==> config.mk <==
export PLATFORM = ihp-sg13g2
export DESIGN_NAME = ram2p_fifo_ctrl_flat
export DESIGN_NICKNAME = d
export VERILOG_FILES = /design/src/rtl/ram2p_fifo_ctrl_pkg.sv /design/src/rtl/ram2p_fifo_ctrl_if.sv /design/src/rtl/ram2p_fifo_ctrl_outstage.sv /design/src/rtl/ram2p_fifo_ctrl.sv /design/src/flat_wrapper.sv
export SDC_FILE = /design/constraint.sdc
export NUM_CORES = 1
export LEC_CHECK = 0
export BUFFER_PORTS_ARGS = -buffer_cell sg13g2_buf_2
export CAP_MARGIN = 20
export CELL_PAD_IN_SITES_DETAIL_PLACEMENT = 2
export CELL_PAD_IN_SITES_GLOBAL_PLACEMENT = 2
export CORE_MARGIN = 35
export CORE_UTILIZATION = 35
export DETAILED_ROUTE_END_ITERATION = 8
export GPL_TIMING_DRIVEN = 0
export PLACE_DENSITY = 0.81
export SLEW_MARGIN = 10
export SYNTH_ARGS = -nofsm -noshare
export SYNTH_HDL_FRONTEND = slang
export SYNTH_SLANG_ARGS = --single-unit
==> constraint.sdc <==
create_clock -name clockCore -period 1.8 [get_ports clockCore]
set_input_delay 0.09 -clock clockCore [delete_from_list [all_inputs] [get_ports clockCore]]
set_output_delay 0.09 -clock clockCore [all_outputs]
set_load 0.005 [all_outputs]
==> src/rtl/ram2p_fifo_ctrl_pkg.sv <==
`default_nettype none
// ============================================================================
// Module      : ram2p_fifo_pkg
// Description : Shared defaults and types for the two-port-RAM FIFO
//               controller (RAM geometry, pointer and data word types).
// Revision    : 1.0 - initial release
// ============================================================================
package ram2p_fifo_pkg;

  // Default RAM geometry: 256 entries of 116 bits.
  localparam int RAM2P_DEPTH  = 256;
  localparam int RAM2P_WIDTH  = 116;
  localparam int RAM2P_ADDR_W = 8;

  // Pointer carries one extra wrap bit so full and empty are distinguishable.
  typedef logic [RAM2P_ADDR_W:0]   ptr_t;

  // One FIFO word as stored in the RAM.
  typedef logic [RAM2P_WIDTH-1:0]  data_t;

endpackage
`default_nettype wire

==> src/rtl/ram2p_fifo_ctrl_if.sv <==
`default_nettype none
// ============================================================================
// Module      : ram2p_fifo_ctrl_if
// Description : Push/pop valid-ready stream bundle of the FIFO controller.
//               master = producer/consumer side, slave = FIFO side.
// Revision    : 1.0 - initial release
// ============================================================================
interface ram2p_fifo_ctrl_if
  import ram2p_fifo_pkg::*;
#(
  parameter int WIDTH = RAM2P_WIDTH
) ();

  logic             pushValid;
  logic             pushReady;
  logic [WIDTH-1:0] pushData;
  logic             popValid;
  logic             popReady;
  logic [WIDTH-1:0] popData;

  modport master (
    output pushValid, pushData, popReady,
    input  pushReady, popValid, popData
  );

  modport slave (
    input  pushValid, pushData, popReady,
    output pushReady, popValid, popData
  );

endinterface
`default_nettype wire

==> src/rtl/ram2p_fifo_ctrl_outstage.sv <==
`default_nettype none
// ============================================================================
// Module      : ram2p_fifo_outstage
// Description : Two-entry show-ahead output stage (out + skid register).
//               Accepts one word per cycle on in_valid and presents the
//               oldest word on pop_data with a valid/ready handshake.
//               The caller guarantees in_valid never arrives when both
//               slots stay occupied through the cycle.
// Revision    : 1.0 - initial release
// ============================================================================
module ram2p_fifo_outstage
  import ram2p_fifo_pkg::*;
#(
  parameter int WIDTH = RAM2P_WIDTH
) (
  input  logic             clk,
  input  logic             rst_n,
  input  logic             in_valid,
  input  logic [WIDTH-1:0] in_data,
  output logic             pop_valid,
  input  logic             pop_ready,
  output logic [WIDTH-1:0] pop_data,
  output logic [1:0]       stage_count
);

  logic             out_valid;
  logic [WIDTH-1:0] out_data;
  logic             skid_valid;
  logic [WIDTH-1:0] skid_data;
  logic             pop_fire;

  assign pop_fire = out_valid & pop_ready;

  // Keep the oldest word in out; the skid slot only ever holds the next one.
  always_ff @(posedge clk or negedge rst_n) begin
    if (!rst_n) begin
      out_valid  <= 1'b0;
      out_data   <= '0;
      skid_valid <= 1'b0;
      skid_data  <= '0;
    end else begin
      if (pop_fire) begin
        if (skid_valid) begin
          // Skid advances; a new arrival refills the skid slot.
          out_data <= skid_data;
          if (in_valid) begin
            skid_data <= in_data;
          end else begin
            skid_valid <= 1'b0;
          end
        end else if (in_valid) begin
          // Single entry replaced directly by the arriving word.
          out_data <= in_data;
        end else begin
          out_valid <= 1'b0;
        end
      end else if (in_valid) begin
        if (!out_valid) begin
          out_valid <= 1'b1;
          out_data  <= in_data;
        end else begin
          skid_valid <= 1'b1;
          skid_data  <= in_data;
        end
      end
    end
  end

  assign pop_valid   = out_valid;
  assign pop_data    = out_data;
  assign stage_count = {1'b0, out_valid} + {1'b0, skid_valid};

endmodule
`default_nettype wire

==> src/rtl/ram2p_fifo_ctrl.sv <==
`default_nettype none
// ============================================================================
// Module      : ram2p_fifo_ctrl
// Description : Synchronous FIFO controller around an external two-port RAM
//               (one write port, one registered read port, 1-cycle read
//               latency). Presents a show-ahead valid/ready pop stream with
//               full throughput using a 2-entry output stage.
//               Optional feature macro: RAM2P_FIFO_CTRL_BYPASS_EN
//               (when defined, a push into an empty FIFO skips the RAM and
//               reaches popValid one edge after acceptance).
// Revision    : 1.0 - initial release
// ============================================================================
module ram2p_fifo_ctrl
  import ram2p_fifo_pkg::*;
#(
  parameter int DEPTH  = RAM2P_DEPTH,
  parameter int WIDTH  = RAM2P_WIDTH,
  parameter int ADDR_W = RAM2P_ADDR_W
) (
  input  logic              clockCore,
  input  logic              resetCoreN,
  ram2p_fifo_ctrl_if.slave  bus,
  output logic [ADDR_W:0]   count,
  output logic              ramEnableWrite,
  output logic [ADDR_W-1:0] ramAddressWrite,
  output logic [WIDTH-1:0]  ramWriteData,
  output logic              ramEnableRead,
  output logic [ADDR_W-1:0] ramAddressRead,
  input  logic [WIDTH-1:0]  ramReadData
);

  localparam logic [ADDR_W:0] FULL_LEVEL = (ADDR_W+1)'(DEPTH);

  // Pointers and occupancy of the RAM portion only.
  logic [ADDR_W:0]  wr_ptr;
  logic [ADDR_W:0]  rd_ptr;
  logic [ADDR_W:0]  wr_ptr_next;
  logic [ADDR_W:0]  rd_ptr_next;
  logic [ADDR_W:0]  mem_count;
  logic [ADDR_W:0]  mem_count_next;

  logic             push_ready_q;
  logic             in_flight;
  logic             push_fire;
  logic             pop_fire;
  logic             ram_write;
  logic             read_issue;
  logic             bypass_take;
  logic             stage_room;
  logic [1:0]       stage_count;
  logic [2:0]       stage_load;
  logic [WIDTH-1:0] stage_in_data;

  assign mem_count = wr_ptr - rd_ptr;
  assign push_fire = bus.pushValid & push_ready_q;
  assign pop_fire  = bus.popValid & bus.popReady;

  // Words already committed to the stage plus the one travelling from the
  // RAM; a new word may be launched only if it will have a slot to land in.
  // "load - pop_fire < 2" is written as "load < 2 + pop_fire" to stay unsigned.
  assign stage_load = {1'b0, stage_count} + {2'b00, in_flight};
  assign stage_room = (stage_load < (3'd2 + {2'b00, pop_fire}));
  assign read_issue = (mem_count != '0) && stage_room;

`ifdef RAM2P_FIFO_CTRL_BYPASS_EN
  // The in-flight slot also carries bypassed words so the stage sees one
  // uniform arrival path and ordering cannot be violated.
  logic             byp_flight;
  logic [WIDTH-1:0] byp_data;

  assign bypass_take = push_fire && (mem_count == '0) && !in_flight && stage_room;

  // Capture the bypassed push so it lands in the stage on the next edge.
  always_ff @(posedge clockCore or negedge resetCoreN) begin
    if (!resetCoreN) begin
      byp_flight <= 1'b0;
      byp_data   <= '0;
    end else begin
      byp_flight <= bypass_take;
      if (bypass_take) begin
        byp_data <= bus.pushData;
      end
    end
  end

  assign stage_in_data = byp_flight ? byp_data : ramReadData;
`else
  assign bypass_take   = 1'b0;
  assign stage_in_data = ramReadData;
`endif

  assign ram_write      = push_fire & ~bypass_take;
  assign wr_ptr_next    = wr_ptr + {{ADDR_W{1'b0}}, ram_write};
  assign rd_ptr_next    = rd_ptr + {{ADDR_W{1'b0}}, read_issue};
  assign mem_count_next = wr_ptr_next - rd_ptr_next;

  // Pointer, in-flight and registered push-ready bookkeeping.
  always_ff @(posedge clockCore or negedge resetCoreN) begin
    if (!resetCoreN) begin
      wr_ptr       <= '0;
      rd_ptr       <= '0;
      in_flight    <= 1'b0;
      push_ready_q <= 1'b0;
    end else begin
      wr_ptr       <= wr_ptr_next;
      rd_ptr       <= rd_ptr_next;
      in_flight    <= read_issue | bypass_take;
      // Registered from the RAM level only: a pop at full frees a slot
      // one edge later, never in the same cycle.
      push_ready_q <= (mem_count_next < FULL_LEVEL);
    end
  end

  // Total occupancy: every accepted push adds one, every pop removes one.
  always_ff @(posedge clockCore or negedge resetCoreN) begin
    if (!resetCoreN) begin
      count <= '0;
    end else begin
      count <= count + {{ADDR_W{1'b0}}, push_fire} - {{ADDR_W{1'b0}}, pop_fire};
    end
  end

  ram2p_fifo_outstage #(
    .WIDTH (WIDTH)
  ) u_outstage (
    .clk         (clockCore),
    .rst_n       (resetCoreN),
    .in_valid    (in_flight),
    .in_data     (stage_in_data),
    .pop_valid   (bus.popValid),
    .pop_ready   (bus.popReady),
    .pop_data    (bus.popData),
    .stage_count (stage_count)
  );

  assign bus.pushReady   = push_ready_q;

  assign ramEnableWrite  = ram_write;
  assign ramAddressWrite = wr_ptr[ADDR_W-1:0];
  assign ramWriteData    = ram_write ? bus.pushData : '0;

  assign ramEnableRead   = read_issue;
  assign ramAddressRead  = rd_ptr[ADDR_W-1:0];

endmodule
`default_nettype wire

==> src/flat_wrapper.sv <==
// flat-port wrapper written by rule: the top's interface ports become plain ports
module ram2p_fifo_ctrl_flat import ram2p_fifo_pkg::*;
#(
  parameter int DEPTH  = RAM2P_DEPTH,
  parameter int WIDTH  = RAM2P_WIDTH,
  parameter int ADDR_W = RAM2P_ADDR_W
)
  (clockCore, resetCoreN, count, ramEnableWrite, ramAddressWrite, ramWriteData, ramEnableRead, ramAddressRead, ramReadData, bus_pushValid, bus_pushData, bus_popReady, bus_pushReady, bus_popValid, bus_popData);
  ram2p_fifo_ctrl_if #(.WIDTH(WIDTH)) bus_i ();
  input  logic clockCore;
  input  logic resetCoreN;
  output logic [ADDR_W:0] count;
  output logic ramEnableWrite;
  output logic [ADDR_W-1:0] ramAddressWrite;
  output logic [WIDTH-1:0] ramWriteData;
  output logic ramEnableRead;
  output logic [ADDR_W-1:0] ramAddressRead;
  input  logic [WIDTH-1:0] ramReadData;
  input wire logic [$bits(bus_i.pushValid)-1:0] bus_pushValid;
  input wire logic [$bits(bus_i.pushData)-1:0] bus_pushData;
  input wire logic [$bits(bus_i.popReady)-1:0] bus_popReady;
  output wire logic [$bits(bus_i.pushReady)-1:0] bus_pushReady;
  output wire logic [$bits(bus_i.popValid)-1:0] bus_popValid;
  output wire logic [$bits(bus_i.popData)-1:0] bus_popData;
  assign bus_i.pushValid = bus_pushValid;
  assign bus_i.pushData = bus_pushData;
  assign bus_i.popReady = bus_popReady;
  assign bus_pushReady = bus_i.pushReady;
  assign bus_popValid = bus_i.popValid;
  assign bus_popData = bus_i.popData;
  ram2p_fifo_ctrl #(.DEPTH(DEPTH), .WIDTH(WIDTH), .ADDR_W(ADDR_W)) u_core (.clockCore(clockCore), .resetCoreN(resetCoreN), .bus(bus_i), .count(count), .ramEnableWrite(ramEnableWrite), .ramAddressWrite(ramAddressWrite), .ramWriteData(ramWriteData), .ramEnableRead(ramEnableRead), .ramAddressRead(ramAddressRead), .ramReadData(ramReadData));
endmodule
=== Word-level counts from Yosys, hierarchy flattened ===
Index checks and enable logic that the tools add are counted.

* Bitwise logic cells: 2
* Multiply operators: 0
* Eq/ne operators: 4
* Muxes and demuxes: 19
* Div/mod/pow operators: 0
* Shift-type cells: 0
* Reductions and logical operators: 9
* Magnitude comparators: 2
* Add/subtract/negate cells: 9

{| class="wikitable"
|+ Operator list
! operator !! number
|-
| 116-bit 2-to-1 mux || 10
|-
| 9-bit by 1-bit adder with 9-bit output || 3
|-
| 9-bit subtractor || 2
|-
| 9-bit less-than comparator, second input constant || 1
|-
| 1-bit 2-to-1 mux || 9
|-
| 3-bit AND reduction || 3
|-
| 9-bit nonzero test || 1
|-
| 9-bit by 1-bit subtractor with 9-bit output || 1
|-
| 2-bit != test, second input constant || 3
|-
| 2-bit nonzero test || 3
|-
| 2-bit by 1-bit adder with 3-bit output || 1
|-
| 2-bit by 1-bit adder with 3-bit output, first input constant || 1
|-
| 3-bit less-than comparator || 1
|-
| 1-bit by 1-bit adder with 2-bit output || 1
|-
| 1-bit AND || 2
|-
| 2-bit by 1-bit != test with 1-bit output, second input constant || 1
|-
| 2-bit AND reduction || 1
|-
| 1-bit logical AND || 1
|}

* ROM bits: 0
* Word-level logic and storage cells: 54
* Flip-flop bits (word level): 263
* Output and inout bits: 261
* Bits in writable memories: 0
* Input port bits: 236
* Latch bits: 0
* Memories kept: 0

=== Longest topological paths before layout ===
Gate-level depths: netlist (run 1).

* Depth in word-level cells: 7
* Mapped depth: 12
* Gate-level depth less buffers: 10

=== Hierarchy ===
A second synthesis (run 1) with hierarchy kept.

* Cells, all modules: 1,649
* Area total of the unflattened synthesis: 27,974.3 um^2

{| class="wikitable"
|+ By module, submodules not included
! module !! cells an instance !! instances !! area each (um^2)
|-
| ram2p_fifo_outstage || 1,292 || 1 || 23,226.1
|-
| ram2p_fifo_ctrl || 357 || 1 || 4,748.2
|}

=== Worst setup path after synthesis (run 1) ===
OpenSTA, ideal clock, no wires.

* Kind: reg-to-reg
* From: register u_core.wr_ptr[7]
* To: register u_core.push_ready_q (netlist: u_core.bus.pushReady)
* Clock period less this slack: 1.613 ns
* Cell stages (with the launch flop): 12
* Path buffers: 2
* Data arrival time: 1.489 ns
* Slack: 0.187 ns
* Path through: dfrbpq_1 > buf_16 > xnor2_1 > nand4_1 > or3_2 > buf_4 > a221oi_1 > a21oi_1 > a221oi_1 > a21o_1 > a22oi_1 > xnor2_1

* Longest elaborated chain between the ends: 6
* Elaborated cells between the ends (all ways): 7
* Classes of those cells: add/sub (4); order compare (1); reduce/logical (2)

{| class="wikitable"
|+ Ends and longest elaborated chain
! item !! line !! source
|-
| from (decl) || ram2p_fifo_ctrl.sv:35 || <nowiki>logic [ADDR_W:0] wr_ptr;</nowiki>
|-
| from (signal assigned) || ram2p_fifo_ctrl.sv:105 || <nowiki>wr_ptr <= wr_ptr_next;</nowiki>
|-
| 9-bit subtractor || ram2p_fifo_ctrl.sv:54 || <nowiki>assign mem_count = wr_ptr - rd_ptr;</nowiki>
|-
| 9-bit nonzero test || ram2p_fifo_ctrl.sv:63 || <nowiki>assign read_issue = (mem_count != '0) && stage_room;</nowiki>
|-
| 1-bit logical AND || ram2p_fifo_ctrl.sv:63 ||
|-
| 9-bit by 1-bit adder with 9-bit output || ram2p_fifo_ctrl.sv:94 || <nowiki>assign rd_ptr_next = rd_ptr + {{ADDR_W{1'b0}}, read_issue};</nowiki>
|-
| 9-bit subtractor (*) || ram2p_fifo_ctrl.sv:95 || <nowiki>assign mem_count_next = wr_ptr_next - rd_ptr_next;</nowiki>
|-
| 9-bit less-than comparator (*) || ram2p_fifo_ctrl.sv:110 || <nowiki>push_ready_q <= (mem_count_next < FULL_LEVEL);</nowiki>
|-
| to (signal assigned) || ram2p_fifo_ctrl.sv:110 ||
|-
| to (decl) || ram2p_fifo_ctrl.sv:42 || <nowiki>logic push_ready_q;</nowiki>
|}

Every way passes the cells marked *; elsewhere a longest branch is shown, timed or not.
A chain may end at the register's enable or synchronous reset.

=== Worst setup path after layout (run 1) ===
Ends and elaborated chain as after synthesis.

==> results of run 1 <==
==> Yosys cell counts (all sizes together) <==
master | count | area (um2)
nand3b | 1 | 12.7
nand4 | 7 | 76.2
nor3 | 12 | 116
and2 | 118 | 1070
a221oi | 5 | 72.6
and4 | 4 | 58.1
buf | 93 | 836
and3 | 2 | 25.4
nand2 | 16 | 123
o21ai | 12 | 109
nor2b | 4 | 36.3
nand2b | 6 | 54.4
a22oi | 4 | 43.4
or2 | 7 | 63.5
nand3 | 7 | 63.5
a21oi | 19 | 172
inv | 24 | 131
nor4 | 12 | 142
nor2 | 17 | 123
a21o | 2 | 25.4
or3 | 2 | 27.2
xor2 | 7 | 102
dfrbpq | 263 | 12900
mux2 | 349 | 6330
xnor2 | 30 | 435
or4 | 1 | 14.5
==> routing by layer <==
metal   track usage [%]  wire, um
Metal5                0         0
Metal4            0.203      2350
Metal3             16.1     38300
Metal2             24.2     43500
==> cell type report <==
class,count,area [um2]
plain buffers,89,791
clock buffers,49,2030
clock inverters,1,5.44
repair buffers,739,7430
multi-input cells,644,9320
inverters,24,131
fillers,3793,32400
flip-flops and latches,263,12900
==> stage by stage <==
stage	setup TNS, ns	hold WS (ns)	instance area, um2	total power, mW
detailed placement	-14.75	0.277	28400	23.2
CTS	-0.0844	0.00749	32500	29.0
finish	-0.0323	0.0300	32600	29.2
global route	-0.175	0.00827	32600	30.5
floorplan	0	0.187	23100	18.8
global placement	-468.49	0.269	27600	22.6
==> power by group through the flow <==
stage	Clock (mW)	Sequential (mW)	Combinational, mW
floorplan	0	12.9	5.91
global placement	0	13.2	9.39
detailed placement	0	13.2	9.96
CTS	5.48	13.2	10.3
global route	5.72	13.5	11.3
finish	5.49	13.3	10.4
==> logic make-up after synthesis <==
logic type                after synthesis
and+or+nand+nor                       216
AOI/OAI and AO/OA                      42
muxes                                 349
xor gates and xnor gates               37
DFF                                   263
buffers and inverters                 117
==> worst paths after layout <==
path / from / endpoint / slack (ns)
setup reg to reg: u_core.wr_ptr[7] / u_core.bus.pushReady / -0.03
max in group asynchronous: resetCoreN / u_core.u_outstage.pop_data[62] / 0.69
hold / removal: ramReadData[32] / u_core.u_outstage.skid_data[32] / 0.03
min in group asynchronous: resetCoreN / u_core.u_outstage.skid_data[77] / 0.36
hold reg to reg: u_core.count[8] / u_core.count[8] / 0.30
setup / recovery: u_core.wr_ptr[7] / u_core.bus.pushReady / -0.03
==> flip-flops by register name, indices dropped and copies added, names as in the netlist <==
register,cells
u_core.bus.pushReady,1
u_core.count,9
u_core.in_flight,1
u_core.rd_ptr,9
u_core.u_outstage.pop_data,116
u_core.u_outstage.pop_valid,1
u_core.u_outstage.skid_data,116
u_core.u_outstage.skid_valid,1
u_core.wr_ptr,9
==> repair_timing <==
item                                   in CTS  in global routing
hold buffers                              115                  0
endpoints found under the hold margin     115                  0
setup buffers                               7                 16
pin swaps                                   7                 18
setup endpoints to repair                 102                 82
resized for setup                          33                 15
==> reports/metrics.cfg, run 1 <==
[critical_path]
critPathKind=reg2reg
r2r_cells=11
critPathCaptureType=flip-flop
cpPeakStageDelay_ns=0.22
crit_fanout=7
path_cells=buf_16 > xnor2_1 > nand4_1 > buf_4 > or3_2 > nand2_1 > mux2_1 > a221oi_1 > a21o_1 > a22oi_1 > xnor2_1
required_ns=1.99
cp_common_cell=xnor2_1
start_kind=flip-flop
crit_family=compound AO/OA/AOI/OAI gates
cp_slowest_cell=a221oi_1
crit_buf_inv=2
critical_path_arrival_ns=2.02
path_depth=11

[power_and_ir_drop]
p_switching_mw=7.78
clockPowerShare_pct=18.8
p_per_area_nw_per_um2=896
comb_power_share_pct=35.8
cellLeakagePower_nw=2300
internal-power_mw=21.4
peakVddDrop_mv=15.8
seqPwrFrac_pct=45.4
swShare_pct=26.6

[routing]
drtPass1Iterations=4
wl_um=84200
route.detailed.drc=0
final_antenna_net_count=0
wl_per_cell_um=46.5
vias=10900
viasPerCell=6.01
drtIter0Drc=453

[final_layout]
final-instance-count-excl-fill=1809
finalNetCount=2039
finalCoreUtilization_pct=50.1
area_delta_synth_final_pct=40.8
drive_gt1_share_pct=33.3
final_common_cell=buf_2
layout_common_cells=buf_2 (523), mux2_1 (349), dfrbpq_1 (261), buf_1 (171), and2_1 (118)
antennaDiodeCount=0

[grt]
grt_use_total_pct=9.93
grt_pass1_vias=12200
overflow=0
grt_pass1_wl_um=116000
antenna_found_initial=0
grt_max_degree=9

[synthesis]
synthXorXnorAreaFrac_pct=2.32
synth-simple-area-share_pct=8.67
muxShareOfSynthArea_pct=27.4
synth_compound_area_share_pct=1.83
synth-seq-cells=263
seq_area_frac_synth_pct=55.7
synth.distinct_cells=34
syn_area_per_cell_um2=22.6
syn_nets=1260
yosys_warnings=1
synth_comb_area_leader=multiplexers
syn-cell-area_um2=23100
synth_cells=1024

[sta]
drv_slew=0
slew_headroom_pct=86.9
worst_pin_slew_ns=0.329
drv_fanout=0
finalClockSkew_ns=0.0106
finalWorstSetupSlack_ns=-0.0323
fin_crit_sh_pct=102
rsz0062_at_grt=true
max_freq_mhz=546
hold_viol_final=0
min_period_ns=1.83
setup_viol=1

[clock_network]
path_clk_slew_ns=0.03
clockRootBuffer=buf_8
h-tree-depth=3
cts_buffer_depth=3
clock-sinks=263
numCtsBuffers=42
insertion_delay_ns=0.31
cts_tree=done

[die]
die_width_um=327
rows=67
io_pins=497
start_util_pct=35.6
coreArea_um2=65000
n_tap_cell=0
die-area_um2=107000
die_h_um=327

[place]
port_buffers=496
post-place-cells=1625
hpwl_um=64700
gp_congestion=0.647
pre_cts_ws_ns=-0.353

[run]
cap_violations=0

[min_path]
hp-class=in2reg
whs_path_depth=2

[run_status]
violations=setup timing
status=complete, but fails checks

(Power assumes the default switching activity.)
==> run 2, diff against run 1 <==
- CORE_UTILIZATION: 35 -> 31
- PLACE_DENSITY: 0.81 -> 0.75
- clock period: 1.8 -> 1.48 ns (I/O delays scaled with it)
==> reports/metrics.cfg, run 2 (synthesis gave the netlist of run 1 again) <==
[sta]
fin_tns_setup_ns=-0.294
finalClockSkew_ns=0.0125
slew_headroom_pct=88.2
min_period_ns=1.77
rsz0062_at_grt=true
fin_crit_sh_pct=120
hold_viol_final=0
worst_pin_slew_ns=0.297
setup_viol=2
drv_fanout=0
drv_slew=0
max_freq_mhz=565
finalWorstSetupSlack_ns=-0.290

[critical_path]
reg2reg_slack_ns=-0.29
critPathKind=reg2reg
crit_family=compound AO/OA/AOI/OAI gates
r2r-end=u_core.bus.pushReady
startpoint=u_core.wr_ptr[7]
critical_path_arrival_ns=1.96
path_depth=11
cpPeakStageDelay_ns=0.22
crit_buf_inv=2
reg2reg_from=u_core.wr_ptr[7]
path_cells=buf_16 > xnor2_1 > nand4_1 > buf_4 > or3_2 > a221oi_1 > a21oi_1 > a221oi_1 > a21o_1 > a22oi_1 > xnor2_1
start_kind=flip-flop
r2r_cells=11
required_ns=1.67
critPathCaptureType=flip-flop
crit_path_end=u_core.bus.pushReady
cp_slowest_cell=a221oi_1
crit_fanout=3

[routing]
wl_um=84500
wl_metal2_um=44600
final_antenna_net_count=0
vias=10700
drtPass1Iterations=4
dr_wl_metal3_um=39200
drtIter0Drc=409
wl_per_cell_um=46.3
routed-wl-metal4_um=730
route.detailed.drc=0
viasPerCell=5.88

[clock_network]
numCtsBuffers=42
cts_tree=done
clockRootBuffer=buf_8
path_clk_slew_ns=0.03
cts_buffer_depth=3
h-tree-depth=3
insertion_delay_ns=0.31
clock-sinks=263

[grt]
overflow=0
grt_pass1_vias=12400
grt_use_total_pct=9.01
antenna_found_initial=0
grt_max_degree=9
grt_pass1_wl_um=116000

[final_layout]
layout_common_cells=buf_2 (520), mux2_1 (349), dfrbpq_1 (251), buf_1 (165)
seq_area_um2=12900
drive_gt1_share_pct=35.4
multi_input_area_um2=9360
finalCoreUtilization_pct=45.3
antennaDiodeCount=0
area_delta_synth_final_pct=43.5
fillers=4493
final-instance-count-excl-fill=1826
final_common_cell=buf_2
finalNetCount=2056

[power_and_ir_drop]
cellLeakagePower_nw=2780
peakVddDrop_mv=18.4
p_per_area_nw_per_um2=1080

[die]
die_width_um=343
die_h_um=343
io_pins=497
die-area_um2=118000
coreArea_um2=73300
n_tap_cell=0
rows=71
start_util_pct=31.6

[min_path]
min_from=bus_popReady
hp-class=in2reg

[run]
cap_violations=0

[place]
hpwl_um=65300
gp_congestion=0.648
port_buffers=496
post-place-cells=1625

[run_status]
status=complete, but fails checks
violations=setup timing

==> run 2: cell types whose count changed in the layout (fill, tap and decap cells not counted), sizes merged <==
cell	before	now
dlygate4sd3	115	116
buf	762	778
==> run 2: timing repair <==
action / CTS / global route
hold buffers: 116 / 0
gates resized for setup: 97 / 49
hold endpoints to repair: 116 / 0
setup endpoints to repair: 314 / 190
setup buffers: 24 / 19
pin swaps: 26 / 14
==> run 2: final cells by class <==
type / count / area share (%)
flip-flops and latches: 263 / 38.8
multi-input cells: 644 / 28.2
repair buffers: 760 / 23.8
clock buffers: 49 / 6.10
plain buffers: 85 / 2.68
inverters: 24 / 0.410
clock inverters: 1 / 0.0164
==> run 2: layer usage <==
metal | part of all wire [%] | vias up | GRT usage (%)
Metal5 | 0 | - | 0
Metal4 | 0.86 | 0 | 0.160
Metal3 | 46 | 67 | 15.1
Metal2 | 53 | 5319 | 21.4
Metal1 | - | 5358 | -
==> run 2: worst min path at each step <==
stage,end,depth (start not counted)
floorplan,u_core.bus.pushReady,0
global placement,u_core.count[8],1
detailed placement,u_core.count[8],1
CTS,u_core.u_outstage.pop_valid,3
global route,u_core.u_outstage.pop_valid,3
finish,u_core.u_outstage.pop_valid,3
==> run 2: stage by stage <==
stage          instance area (um2)  power, mW  hold slack, ns  setup WS (ns)
2_1_floorplan                23100       22.9           0.171         -0.111
3_3_place_gp                 27600       27.5           0.271          -2.21
3_5_place_dp                 28400       28.2           0.278         -0.753
4_1_cts                      32900       35.7          0.0675         -0.264
5_1_grt                      33200       37.7          0.0637         -0.394
6_report                     33200       36.0          0.0758         -0.290
==> run 2: power by group <==
group / switching, mW / internal [mW]
clock network: 2.27 / 4.36
registers: 1.41 / 14.7
logic: 5.78 / 7.47
total: 9.46 / 26.6
==> run 2: worst register-to-register path, stage by stage (launching register included) <==
cell	delay [ns]
dfrbpq_2	0.20
buf_16	0.08
xnor2_1	0.09
nand4_1	0.12
buf_4	0.11
or3_2	0.19
a221oi_1	0.22
a21oi_1	0.11
a221oi_1	0.20
a21o_1	0.16
a22oi_1	0.07
xnor2_1	0.10
==> run 3, diff against run 2 <==
- BUFFER_PORTS_ARGS: -buffer_cell sg13g2_buf_2 -> not set
- CORE_ASPECT_RATIO: not set -> 1.2
- CORE_UTILIZATION: 31 -> 38
- DONT_BUFFER_PORTS: not set -> 1
- PLACE_DENSITY: 0.75 -> 0.76
==> reports/metrics.cfg, run 3 (synthesis gave the netlist of run 1 again) <==
[die]
n_tap_cell=0
io_pins=497
coreArea_um2=59600
start_util_pct=38.9
die_h_um=340
rows=70
die_width_um=295
die-area_um2=101000

[sta]
drv_fanout=0
finalClockSkew_ns=0.00949
rsz0062_at_grt=true
slew_headroom_pct=69.8
hold_viol_final=17
finalWorstSetupSlack_ns=-0.326
whs_ns=-0.101
min_period_ns=1.81
fin_crit_sh_pct=122
drv_slew=0
worst_pin_slew_ns=0.758
setup_viol=2
max_freq_mhz=554

[power_and_ir_drop]
power.total_mw=33.9
p_switching_mw=8.64
cellLeakagePower_nw=2190
peakVddDrop_mv=18.4
swShare_pct=25.5
clockPowerShare_pct=19.5
comb_power_share_pct=30.9
internal-power_mw=25.2
seqPwrFrac_pct=49.6
p_per_area_nw_per_um2=1190

[routing]
final_antenna_net_count=0
wl_um=70700
drtPass1Iterations=4
dr_wl_metal3_um=33500
drtIter0Drc=453
routed-wl-metal4_um=886
wl_metal2_um=36300
wl_per_cell_um=55.3
viasPerCell=6.95
vias=8890
route.detailed.drc=0

[clock_network]
h-tree-depth=3
clock-sinks=263
cts_buffer_depth=3
cts_tree=done
numCtsBuffers=42
insertion_delay_ns=0.31
clockRootBuffer=buf_8
path_clk_slew_ns=0.03

[final_layout]
final-instance-count-excl-fill=1279
drive_gt1_share_pct=12.1
finalNetCount=1508
layout_common_cells=mux2_1 (349), dfrbpq_1 (252), dlygate4sd3_1 (117), buf_1 (114), and2_1 (112)
finalCoreUtilization_pct=47.6
final_area_um2=28300
area_delta_synth_final_pct=22.4
final_common_cell=mux2_1

[critical_path]
critical_path_arrival_ns=1.99
crit_fanout=6
start_kind=flip-flop
critPathKind=reg2reg
required_ns=1.66
critPathCaptureType=flip-flop

[min_path]
hp-class=in2async

[run]
cap_violations=0

[grt]
use_metal4_pct=0.0875
grt_use_total_pct=8.89
grt_max_degree=264
antenna_found_initial=1
use_metal2_pct=21.2
grt_pass1_vias=9929
gr-max-usage-layer=Metal2
metal3_usage_pct=14.9
overflow=0
grt_pass1_wl_um=97700

[place]
dpl_cell_area_um2=23500
gp_congestion=0.700
port_buffers=0
post-place-cells=1077
hpwl_um=53000

[run_status]
status=complete, but fails checks
violations=hold timing, setup timing

==> run 3: power by group through the flow <==
stage               logic (mW)  registers (mW)  clock network (mW)
floorplan                 7.18            15.7                   0
global placement          8.64            16.7                   0
detailed placement        9.20            16.8                   0
CTS                       9.99            16.8                6.59
global route              11.3            17.2                6.89
finish                    10.5            16.8                6.59
==> run 3: worst paths after layout <==
kind                                                        from                               end  slack, ns  depth (start not counted)
max in group asynchronous                             resetCoreN   u_core.u_outstage.skid_data[56]       1.02                          0
worst min-delay path                                  resetCoreN   u_core.u_outstage.pop_data[102]      -0.10                          0
worst max-delay path                 u_core.u_outstage.pop_valid              u_core.bus.pushReady      -0.33                         10
worst max register to register       u_core.u_outstage.pop_valid              u_core.bus.pushReady      -0.33                         10
min in group clockCore                             bus_pushValid                  u_core.wr_ptr[1]       0.04                          3
worst min register to register  u_core.u_outstage.skid_data[103]  u_core.u_outstage.skid_data[103]       0.32                          1
==> run 3: cell type report <==
type	count	area (um2)
inverters	24	134
repair buffers	215	3060
clock inverters	1	5.44
clock buffers	49	2030
flip-flops and latches	263	12900
multi-input cells	644	9400
fillers	3364	31200
plain buffers	82	804
diodes	1	5.44
==> run 3: critical path, cell delays in order (launching register included) <==
cell and delay [ns]:
dfrbpq_2 0.24, nor2b_1 0.10, o21ai_1 0.16, buf_1 0.14
and4_1 0.20, nand2_1 0.13, mux2_1 0.18, a221oi_1 0.17
a21o_1 0.15, a22oi_1 0.09, xnor2_1 0.12
==> run 3: metal layers <==
layer	vias up	share of wire [%]
Metal5	-	0
Metal4	0	1.3
Metal3	116	47
Metal2	4509	51
Metal1	4265	-
==> run 3: what timing repair did <==
| item | CTS | global route |
|---|---|---|
| pin swaps | 23 | 21 |
| setup buffers | 33 | 9 |
| hold buffers | 117 | 0 |
| endpoints found under the setup margin | 293 | 159 |
| resized for setup | 81 | 62 |
| hold endpoints to repair | 234 | 0 |
==> run 3: per-stage QoR <==
step	setup WS, ns	TNS [ns]
finish	-0.326	-0.413
global route	-0.449	-0.894
CTS	-0.348	-0.459
detailed placement	-0.694	-68.08
global placement	-0.403	-30.24
floorplan	-0.111	-0.111
